## src/rtl/pad_dir_seq_pkg.sv

```systemverilog
// Shared types and constants for the pad direction sequencer.
package pad_dir_seq_pkg;

  typedef enum logic [2:0] {
    ST_IDLE,
    ST_TURN,
    ST_DRV,
    ST_SMP,
    ST_RSP
  } pad_seq_state_t;

  localparam logic [1:0] OP_NOP     = 2'b00;
  localparam logic [1:0] OP_WRITE   = 2'b01;
  localparam logic [1:0] OP_READ    = 2'b10;
  localparam logic [1:0] OP_RELEASE = 2'b11;

  localparam int SYNC_STAGES = 2;

endpackage

```

## src/rtl/pad_sync2.sv

```systemverilog
// Multi-bit flop-chain synchronizer for the asynchronous pad C returns.
module pad_sync2
  import pad_dir_seq_pkg::*;
#(
  parameter int WIDTH = 5
) (
  input  logic             clk,
  input  logic             rst,
  input  logic [WIDTH-1:0] d,
  output logic [WIDTH-1:0] q
);

  logic [WIDTH-1:0] stage_q [SYNC_STAGES];

  always_ff @(posedge clk or posedge rst) begin
    if (rst) begin
      for (int i = 0; i < SYNC_STAGES; i++) stage_q[i] <= '0;
    end else begin
      stage_q[0] <= d;
      for (int i = 1; i < SYNC_STAGES; i++) stage_q[i] <= stage_q[i-1];
    end
  end

  assign q = stage_q[SYNC_STAGES-1];

endmodule

```

## src/rtl/pad_dir_seq.sv

```systemverilog
// Direction sequencer for a PADBID pad group with turnaround insertion.
// Optional loopback compare enabled by PAD_DIR_SEQ_LOOPBACK_CHK_EN.
module pad_dir_seq
  import pad_dir_seq_pkg::*;
#(
  parameter int WIDTH    = 5,
  parameter int TURN_CYC = 2
) (
  input  logic             clk,
  input  logic             rst,
  input  logic             cmd_valid,
  output logic             cmd_ready,
  input  logic [1:0]       cmd_op,
  input  logic [WIDTH-1:0] cmd_data,
  output logic             rd_valid,
  input  logic             rd_ready,
  output logic [WIDTH-1:0] rd_data,
  output logic [WIDTH-1:0] pad_i,
  output logic [WIDTH-1:0] pad_oen,
  input  logic [WIDTH-1:0] pad_c,
  output logic             chk_err
);

  pad_seq_state_t   state_q, state_d;
  logic [3:0]       cnt_q, cnt_d;
  logic             pend_rd_q, pend_rd_d;
  logic [WIDTH-1:0] pad_i_q, pad_i_d;
  logic [WIDTH-1:0] pad_oen_q, pad_oen_d;
  logic             cmd_ready_q, cmd_ready_d;
  logic             rd_valid_q, rd_valid_d;
  logic [WIDTH-1:0] rd_data_q, rd_data_d;
  logic [WIDTH-1:0] c_sync;
  logic             accept;

  pad_sync2 #(.WIDTH(WIDTH)) u_sync (
    .clk (clk),
    .rst (rst),
    .d   (pad_c),
    .q   (c_sync)
  );

  assign accept = cmd_valid & cmd_ready_q;

  always_comb begin
    state_d   = state_q;
    cnt_d     = cnt_q;
    pend_rd_d = pend_rd_q;
    pad_i_d   = pad_i_q;
    pad_oen_d = pad_oen_q;
    rd_valid_d = rd_valid_q;
    rd_data_d = rd_data_q;
    case (state_q)
      ST_IDLE: begin
        if (accept && cmd_op == OP_WRITE) begin
          pad_i_d   = cmd_data;
          pend_rd_d = 1'b0;
          cnt_d     = 4'(TURN_CYC - 1);
          state_d   = ST_TURN;
        end else if (accept && cmd_op == OP_READ) begin
          cnt_d   = 4'(SYNC_STAGES - 1);
          state_d = ST_SMP;
        end
      end
      ST_TURN: begin
        if (cnt_q == 4'd0) begin
          if (pend_rd_q) begin
            cnt_d   = 4'(SYNC_STAGES - 1);
            state_d = ST_SMP;
          end else begin
            pad_oen_d = '0;
            state_d   = ST_DRV;
          end
        end else begin
          cnt_d = cnt_q - 4'd1;
        end
      end
      ST_DRV: begin
        if (accept) begin
          case (cmd_op)
            OP_WRITE: pad_i_d = cmd_data;
            OP_READ: begin
              // Release first; the sample only starts after the turnaround.
              pad_oen_d = '1;
              pend_rd_d = 1'b1;
              cnt_d     = 4'(TURN_CYC - 1);
              state_d   = ST_TURN;
            end
            OP_RELEASE: begin
              pad_oen_d = '1;
              state_d   = ST_IDLE;
            end
            default: ;
          endcase
        end
      end
      ST_SMP: begin
        if (cnt_q == 4'd0) begin
          rd_data_d  = c_sync;
          rd_valid_d = 1'b1;
          state_d    = ST_RSP;
        end else begin
          cnt_d = cnt_q - 4'd1;
        end
      end
      ST_RSP: begin
        if (rd_ready) begin
          rd_valid_d = 1'b0;
          state_d    = ST_IDLE;
        end
      end
      default: begin
        pad_oen_d = '1;
        state_d   = ST_IDLE;
      end
    endcase
    cmd_ready_d = (state_d == ST_IDLE) || (state_d == ST_DRV);
  end

  always_ff @(posedge clk or posedge rst) begin
    if (rst) begin
      state_q     <= ST_IDLE;
      cnt_q       <= '0;
      pend_rd_q   <= 1'b0;
      pad_i_q     <= '0;
      pad_oen_q   <= '1;
      cmd_ready_q <= 1'b1;
      rd_valid_q  <= 1'b0;
      rd_data_q   <= '0;
    end else begin
      state_q     <= state_d;
      cnt_q       <= cnt_d;
      pend_rd_q   <= pend_rd_d;
      pad_i_q     <= pad_i_d;
      pad_oen_q   <= pad_oen_d;
      cmd_ready_q <= cmd_ready_d;
      rd_valid_q  <= rd_valid_d;
      rd_data_q   <= rd_data_d;
    end
  end

`ifdef PAD_DIR_SEQ_LOOPBACK_CHK_EN
  // stab_q counts earlier DRV cycles with an unchanged pad_i; at 2 the
  // synchronizer has seen the driven value and the compare becomes valid.
  logic [1:0] stab_q, stab_d;
  logic       chk_err_q, chk_err_d;

  always_comb begin
    stab_d = 2'd0;
    if (state_q == ST_DRV && pad_i_d == pad_i_q)
      stab_d = (stab_q == 2'd2) ? 2'd2 : stab_q + 2'd1;
    chk_err_d = chk_err_q |
                ((state_q == ST_DRV) && (stab_q == 2'd2) && (c_sync != pad_i_q));
  end

  always_ff @(posedge clk or posedge rst) begin
    if (rst) begin
      stab_q    <= 2'd0;
      chk_err_q <= 1'b0;
    end else begin
      stab_q    <= stab_d;
      chk_err_q <= chk_err_d;
    end
  end

  assign chk_err = chk_err_q;
`else
  assign chk_err = 1'b0;
`endif

  assign cmd_ready = cmd_ready_q;
  assign rd_valid  = rd_valid_q;
  assign rd_data   = rd_data_q;
  assign pad_i     = pad_i_q;
  assign pad_oen   = pad_oen_q;

endmodule

```

## config.mk

```make
export PLATFORM = ihp-sg13g2
export DESIGN_NAME = pad_dir_seq
export DESIGN_NICKNAME = d
export VERILOG_FILES = /design/src/rtl/pad_dir_seq_pkg.sv /design/src/rtl/pad_sync2.sv /design/src/rtl/pad_dir_seq.sv
export SDC_FILE = /design/constraint.sdc
export NUM_CORES = 1
export LEC_CHECK = 0
export BUFFER_PORTS_ARGS = -buffer_cell sg13g2_buf_2
export CORE_MARGIN = 17
export CORE_UTILIZATION = 55
export DETAILED_ROUTE_END_ITERATION = 8
export PLACE_DENSITY_LB_ADDON = 0.15
export SLEW_MARGIN = 10
export SYNTH_ARGS = -nofsm -noshare
export SYNTH_HDL_FRONTEND = slang
export SYNTH_SLANG_ARGS = --single-unit
```

## constraint.sdc

```tcl
create_clock -name clk -period 2.1 [get_ports clk]
set_input_delay 0.63 -clock clk [delete_from_list [all_inputs] [get_ports clk]]
set_output_delay 0.63 -clock clk [all_outputs]
set_load 0.01 [all_outputs]
```

==> Word level (Yosys, flattened, before mapping) <==
Cells that the tools add are included.
{ "classes": {"n_addsub": 1, "n_eq_ne": 20, "n_mux": 33, "bitwise": 2, "reduce_logical": 17} }
{ "op_table": {"columns": ["operator", "count"], "rows": [
  ["5-bit two-way mux", 7],
  ["4-bit two-way mux", 7],
  ["2-bit != test, second input constant", 10],
  ["3-bit two-way mux", 6],
  ["4-bit one-hot mux with 4 select lines", 1],
  ["3-bit one-hot mux with 5 select lines", 1],
  ["5-bit one-hot mux with 3 select lines", 1],
  ["5-bit one-hot mux with 2 select lines", 1],
  ["3-bit by 2-bit == test with 1-bit output, second input constant", 3],
  ["4-bit AND reduction", 2],
  ["3-bit zero test", 2],
  ["1-bit two-way mux", 6],
  ["3-bit != test, second input constant", 2],
  ["3-bit one-hot mux with 2 select lines", 1],
  ["6-bit AND reduction", 1],
  ["5-bit AND reduction", 1],
  ["2-bit == test, second input constant", 2],
  ["4-bit zero test", 1],
  ["1-bit one-hot mux with 2 select lines", 2],
  ["2-bit nonzero test", 2],
  ["4-bit nonzero test", 1],
  ["4-bit by 1-bit subtractor with 4-bit output, second input constant", 1],
  ["3-bit by 1-bit == test with 1-bit output, second input constant", 1],
  ["3-bit == test, second input constant", 1],
  ["other kinds (9)", 10]
]} }
{ "totals": {"reg_bits": 35, "input_bits": 16, "output_inout_bits": 18, "elab_cells": 83} }

==> Depth between registers and ports, before layout <==
Gate-level depths: netlist of run 1.
{ "logic_depth": {"depth_word": 7, "ltp_mapped": 7, "ltp_nobuf": 5} }

==> By module <==
A second synthesis of run 1 with hierarchy kept.
{ "unflattened": {"cells_unflattened": 107, "area_unflattened_um2": 2333.3} }
{ "by_module_without_submodules": {"columns": ["mod", "instances", "cells_per_inst", "area_each_um2"], "rows": [
  ["pad_dir_seq", 1, 91, 1799.9],
  ["pad_sync2", 1, 16, 533.4]
]} }

==> Worst setup path after synthesis of run 1 <==
Ideal clock, no wire load.
{ "synth_path": {"path_kind": "input -> register", "from": "input cmd_valid", "to": "register cnt_q[2]", "setup_ns": 0.126, "arrival_ns": 1.237, "path_slack_ns": 0.737, "cell_stages": 6, "n_path_buf": 1, "cell_sequence": "nand3b_1 nor3_1 or4_1 buf_4 or2_1 nand3b_1"} }
{ "synth_between": {"elab_chain_cells": 4, "word_cells_on_any_way": 8} }
{ "synth_rtl": {"columns": ["item", "line", "source"], "rows": [
  ["start, declared", "pad_dir_seq.sv:11", "input logic cmd_valid,"],
  ["1-bit bitwise AND *", "pad_dir_seq.sv:42", "assign accept = cmd_valid & cmd_ready_q;"],
  ["1-bit logical AND (on tied branches)", "pad_dir_seq.sv:54, pad_dir_seq.sv:59", null],
  ["3-bit != test (no source line) or 4-bit two-way mux (tied branches)", null, null],
  ["6-bit AND reduction (no source line) or 4-bit one-hot mux with 4 select lines (tied branches)", null, null],
  ["end signal, assigned", "pad_dir_seq.sv:131", "cnt_q <= cnt_d;"],
  ["end, declared", "pad_dir_seq.sv:25", "logic [3:0] cnt_q, cnt_d;"]
]} }
Mark *: on every way between the ends. The rest lies on a longest branch, timed or not.
A chain may end at the register's enable or synchronous reset.

==> Worst setup path after layout of run 1 <==
{ "layout_path": {"from": "input cmd_valid", "to": "register cnt_q[1]"} }
The elaborated chain is that of the path after synthesis.

==> impl_results.md, run 1 <==
* Area of the core at 0.00389 mm2
* Worst Hold Launch: u_sync.stage_q[7]
* Row Count at 16
* GR Util All Layers at 0.0557
* Largest cells by area after synthesis: dfrbpq_1, mux2_1, a21oi_1
* Netlist Area Pre-Place at 0.00231 mm2
* CP Buf/Inv Count at 1
* Worst-path fanout max at 8
* Syn-to-layout area delta at 14.9%
* Reg clk slew, reported paths at 0.05 ns
* Fmax at 738 MHz
* Num CTS Buffers at 9
* Grt ovf at 0
* Max stage delay on crit path at 0.22 ns
* Largest area contributor in the netlist: dfrbpq_1
* Die Width at 98.8 um
* CP Data Arrival Time at 1.45 ns
* CTS Root Cell: buf_2
* Routed WL at 3.52 mm
* Starting density of the core at 0.594
* # setup viols final at 0
* Full die area at 0.00977 mm2
* Flop pwr share at 0.627
* Tap cells at 0
* Final Cycle Share at 0.645
* Internal Pwr Total at 0.00135 W
* P_leak at 91.5 nW
* Combinational share of power at 0.256
* Min-Delay Endpoint: u_sync.q[2]
* DP HPWL at 2.75 mm
* Placed Cells at 137
* RSZ-0062 raised after global routing: false
* Final slew viol count at 0
* Netlist cell types at 26
* Worst-Margin Slew at 0.346 ns
* Post-DRT Antenna Nets at 0
* Synth Flop Type: dfrbpq_1
* Worst Skew at 0.00749 ns
* Post-cts sizing count at 0
* Nets at 164
* # H-tree levels at 3
* Worst min-delay path class: flop to flop
* Worst R2R Path Depth at 4
* Post-Syn Area per Cell at 21.4 um2
* Gate Count Post-Synth at 108
* Initial DRC count at 39
* Sw Ratio at 0.239
* Worst path slowest cell: or4_1
* Final hold vios at 0
* Worst Setup SP: cmd_valid
* Top-area cell type share of the netlist area at 0.657
* Reg2Reg Capture Point: cmd_ready
* #FFs+latches synth at 31
* Crit path cell chain: buf_2, nand3b_1, nor3_1, or4_1, nand3_1, o21ai_1
* Layout filler cell count at 186
* Hold path depth at 0
* Post-CTS Setup Repair Bufs at 0
* Max VDD drop at 3.05 mV
* Final Non-Filler Cells at 147
* # IOs at 34
* Setup crit end kind: flop
* Detailed-route DRC error count at 0
* Vias per cell at 5.91
* Synthesis Warnings at 1
* Crit start category: input port
* Post-DR wirelength/cell at 24.0 um
* MaxCap Viol Count at 0
* Total Neg Setup Slack at 0 ns
* CP delay by family, top: simple AND/OR/NAND/NOR gates
* Sw Pwr at 0.000424 W
* Number of diodes at 0
* GP Congestion at 0.490
* Worst endpoint required time at 2.20 ns
* Post-layout min period at 1.35 ns
* CTS tree: built
* Max-fanout violation count at 0
* Initial antenna violation count at 0
* Register area share after synthesis at 0.657
* Layout cell share with drive strength beyond 1 at 0.293
* DIE HEIGHT at 98.8 um
* Vias in the first global route at 879
* PortBufs at 32
* CTS sink count at 31
* Origin of the critical flop-to-flop path: cnt_q[0]
* Cts hold-fix bufs at 0
* Largest net degree at the start of global routing at 9
* PwrDens at 667 mW/mm2
* Bufs on Longest Clock Path at 2
* Status: finished clean
* Max-Slew Margin vs Limit at 0.862
* Clk Latency, worst-skew pair at 0.22 ns
* Via Count at 869
* R2R Setup Slk at 0.79 ns
* Drt first pass iters at 4
* Syn_nets at 124
* Global-route wire length before repair at 5.62 mm
* Worst setup path class: input port to flop
* Clock network power share at 0.117
==> cells in the final DEF, fill, tap and decap left out, types with 2 or more instances in the layout <==
cell type	n
a21oi_1	6
and2_1	2
buf_1	6
buf_2	41
dfrbpq_1	31
inv_1	8
mux2_1	11
nand2_1	3
nand2b_1	3
nand3_1	4
nand3b_1	2
nor2_1	7
nor3_1	5
o21ai_1	5
or2_1	3
==> stage by stage <==
stage / setup WS, ns / hold slack (ns) / cell area (um2) / total power, W / util
2_1_floorplan: 0.726 / 0.184 / 2310 / 0.00141 / -
3_5_place_dp: 0.546 / 0.184 / 2570 / 0.00158 / 0.660
3_3_place_gp: 0.625 / 0.184 / 2570 / 0.00155 / 0.660
6_report: 0.745 / 0.196 / 2660 / 0.00177 / 0.683
4_1_cts: 0.779 / 0.198 / 2660 / 0.00178 / 0.683
5_1_grt: 0.684 / 0.202 / 2660 / 0.00187 / 0.683
==> synth_stat cells, types with 2 or more instances <==
library cell	number
nand3_1	4
buf_1	6
or2_1	3
o21ai_1	5
and2_1	2
mux2_1	11
nor3_1	5
a21oi_1	6
nand2b_1	3
nand2_1	3
dfrbpq_1	31
buf_2	2
nand3b_1	2
inv_1	7
nor2_1	7
==> final cells by class <==
type                            count  area [um2]  share of cell area
Inverter                            7        38.1              0.0143
Clock buffer                        9        81.6              0.0307
Tie cell                            1        7.26             0.00273
Sequential cell                    31        1520               0.572
Multi-Input combinational cell     60         671               0.253
Timing Repair Buffer               38         334               0.126
Clock inverter                      1        5.44             0.00205
==> state kept, by name, summed over array words and instances, names as in the netlist <==
| register | count |
|---|---|
| cmd_ready | 1 |
| cnt_q | 4 |
| pad_i | 5 |
| pad_oen | 1 |
| pend_rd_q | 1 |
| rd_data | 5 |
| rd_valid | 1 |
| state_q | 3 |
| u_sync.q | 5 |
| u_sync.stage_q | 5 |
==> power groups by stage <==
stage / Clock (W) / Sequential (W) / Combinational [W]
2_1_floorplan: 0 / 0.00112 / 0.000295
3_3_place_gp: 0 / 0.00111 / 0.000441
3_5_place_dp: 0 / 0.00112 / 0.000456
4_1_cts: 0.000216 / 0.00111 / 0.000457
5_1_grt: 0.000237 / 0.00113 / 0.000501
6_report: 0.000208 / 0.00111 / 0.000453
==> worst max path at each step <==
stage | endpoint | depth (start not counted)
after floorplan | cmd_ready | 1
after global placement | cnt_q[2] | 6
after detailed placement | cnt_q[2] | 6
after CTS | cnt_q[2] | 6
after global routing | cnt_q[1] | 6
final | cnt_q[1] | 6
==> metal layers <==
layer / part of all wire / track usage / routed length, um / vias to the layer above
Metal1: - / - / - / 459
Metal2: 0.50 / 0.134 / 1760 / 394
Metal3: 0.48 / 0.0931 / 1680 / 16
Metal4: 0.025 / 0 / 87 / 0
Metal5: 0 / 0 / 0 / -
==> kinds of logic (layout without fill, tap and decap cells) <==
logic type                after synthesis  in the layout  share of synthesized area
buffers and inverters                  16             55                     0.0495
other                                   1              1                    0.00314
xor gates and xnor gates                1              1                    0.00628
muxes                                  11             11                     0.0863
and+or+nand+nor                        36             36                      0.149
AOI/OAI and AO/OA                      12             12                     0.0487
DFF                                    31             31                      0.657
No activity file was read; power rests on OpenSTA's default activity.
==> inputs of run 2 (changes only) <==
- CORE_UTILIZATION: 55 -> 47
- clock period: 2.1 -> 1.2 ns (I/O delays scaled with it)
==> run 2 against run 1 <==
Effect of this change: die area is 11% higher; combinational power is 82% higher; routed wire length is 3.6% higher; critical endpoint is now cnt_q[2]; largest power group unchanged.
==> impl_results.md, run 2 (synthesized netlist as in run 1, its figures left out) <==
* Vias in the first global route at 953 (+8.4%)
* Final Non-Filler Cells at 153 (+4.1%)
* Fmax at 905 MHz
* Max-fanout violation count at 0 (unchanged)
* DIE HEIGHT at 104 um (+5.4%)
* CP Buf/Inv Count at 0 (-1)
* Post-DR wirelength/cell at 23.8 um (-0.43%)
* GR Util All Layers at 0.0527 (-0.00303)
* Bufs on Longest Clock Path at 2 (unchanged)
* Worst-Margin Slew at 0.235 ns (-0.110 ns)
* # IOs at 34 (unchanged)
* Reg2Reg Capture Point: cnt_q[2]
* Global-route wire length before repair at 5.94 mm (+5.8%)
* # H-tree levels at 3 (unchanged)
* Worst Hold Launch: u_sync.stage_q[6]
* Routed WL at 3.65 mm (+3.6%)
* CTS tree: built
* Largest net degree at the start of global routing at 9 (unchanged)
* Most common cell after layout, fill and taps aside: buf_2
* Max stage delay on crit path at 0.26 ns (+0.04 ns)
* R2R Setup Slk at 0.09 ns (-0.70 ns)
* Initial DRC count at 38 (-2.6%)
* Grt ovf at 0 (unchanged)
* Max VDD drop at 7.00 mV (+130%)
* Number of diodes at 0 (unchanged)
* Area of the multi-input gates at 688 um2 (+2.4%)
* Row Count at 18 (+2)
* Fin util at 0.584 (-0.0985)
* DP HPWL at 2.88 mm (+4.8%)
* Layout cell share with drive strength beyond 1 at 0.301 (+0.00814)
* Setup crit end kind: flop
* Initial antenna violation count at 0 (unchanged)
* Worst R2R Path Depth at 5 (+1)
* CTS sink count at 31 (unchanged)
* Post-DRT Antenna Nets at 0 (unchanged)
* Final Cycle Share at 0.921
* Post-layout min period at 1.11 ns
* CP Data Arrival Time at 1.20 ns (-0.25 ns)
* Final hold vios at 0 (unchanged)
* Crit start category: flop
* Most frequent cells in the layout: buf_2, dfrbpq_1, mux2_1, buf_1, buf_4
* PwrDens at 1180 mW/mm2 (+77%)
* Cts hold-fix bufs at 0 (unchanged)
* P_leak at 141 nW (+54%)
* Area taken by flip-flops and latches at 0.00152 mm2 (unchanged)
* Placed cell areas at 0.00261 mm2 (+1.8%)
* Crit path cell chain: nor4_2, nor2_1, or4_1, or2_1, nand3b_1
* Worst min-delay path class: flop to flop
* Worst path slowest cell: or4_1
* CP delay by family, top: simple AND/OR/NAND/NOR gates
* Syn-to-layout area delta at 19.7%
* RSZ-0062 raised after global routing: false
* Reg clk slew, reported paths at 0.04 ns (about the same)
* Power, Total at 0.00327 W (+84%)
* Worst Skew at 0.00432 ns (-0.00317 ns)
* Hold path depth at 0 (unchanged)
* Total Neg Setup Slack at 0 ns (unchanged)
* Post-route cell area at 0.00277 mm2 (+4.2%)
* Tap cells at 0 (unchanged)
* GP Congestion at 0.493 (+0.65%)
* Area of the core at 0.00474 mm2 (+22%)
* Full die area at 0.0108 mm2 (+11%)
* PortBufs at 32 (unchanged)
* Worst-path fanout max at 8 (unchanged)
* Worst setup path class: flop to flop
* Nets at 170 (+3.7%)
* Clk Latency, worst-skew pair at 0.21 ns (about the same)
* Min-Delay Endpoint: u_sync.q[1]
* Post-CTS Setup Repair Bufs at 0 (unchanged)
* Final slew viol count at 0 (unchanged)
* Vias per cell at 5.82 (-1.6%)
* Layout filler cell count at 239 (+28%)
* # setup viols final at 0 (unchanged)
* MaxCap Viol Count at 0 (unchanged)
* Detailed-route DRC error count at 0 (unchanged)
* Die Width at 104 um (+5.4%)
* Via Count at 890 (+2.4%)
* Max-Slew Margin vs Limit at 0.906 (+0.0440)
* Status: finished clean
* Placed Cells at 143 (+4.4%)
* CTS Root Cell: buf_4
* Drt first pass iters at 4 (unchanged)
* Origin of the critical flop-to-flop path: cnt_q[1]
* Starting density of the core at 0.488 (-0.106)
* Num CTS Buffers at 9 (unchanged)
* Worst endpoint required time at 1.29 ns (-0.91 ns)
-- run 2: changes by cell type in the layout (fill, tap and decap cells not counted), sizes merged --
| cell | change |
|---|---|
| buf | +6 |
-- run 2: repair_timing --
action | in CTS | in global routing
gates resized for setup | 0 | 2
setup endpoints to repair | 0 | 1
hold endpoints to repair | 0 | 0
-- run 2: where the power goes --
part	internal [W]	total, W	switching [W]
clock network	0.000276	0.000498	0.000222
registers	0.00181	0.00194	0.000132
logic	0.000419	0.000826	0.000407
-- run 2: per-stage QoR --
| step | hold slack, ns | setup slack [ns] |
|---|---|---|
| after CTS | 0.194 | 0.0792 |
| after floorplan | 0.184 | 0.0960 |
| after global placement | 0.184 | -0.00943 |
| after global routing | 0.198 | 0.0143 |
| final | 0.194 | 0.0946 |
| after detailed placement | 0.184 | -0.0545 |
-- run 2: area by class of cell --
type                    instances  area share
clock buffers                   9      0.0472
tie cells                       1     0.00262
multi-input cells              60       0.249
inverters                       7      0.0138
repair buffers                 44       0.137
flip-flops and latches         31       0.549
clock inverters                 1     0.00197
-- run 2: worst max path at each step --
stage	startpoint	to	slack [ns]	depth (start not counted)
CTS	cnt_q[0]	cnt_q[2]	0.08	5
global placement	cmd_op[1]	cnt_q[2]	-0.009	6
detailed placement	cmd_op[1]	cnt_q[2]	-0.05	6
floorplan	rst	cmd_ready	0.1	1
finish	cnt_q[1]	cnt_q[2]	0.09	5
global route	cnt_q[1]	cnt_q[2]	0.01	5
-- run 2: per-layer routing --
| metal | share of wire | GRT usage | routed length [um] | vias to the layer above |
|---|---|---|---|---|
| Metal1 | - | - | - | 478 |
| Metal2 | 0.49 | 0.125 | 1800 | 387 |
| Metal3 | 0.48 | 0.0900 | 1760 | 25 |
| Metal4 | 0.025 | 0 | 91 | 0 |
| Metal5 | 0 | 0 | 0 | - |
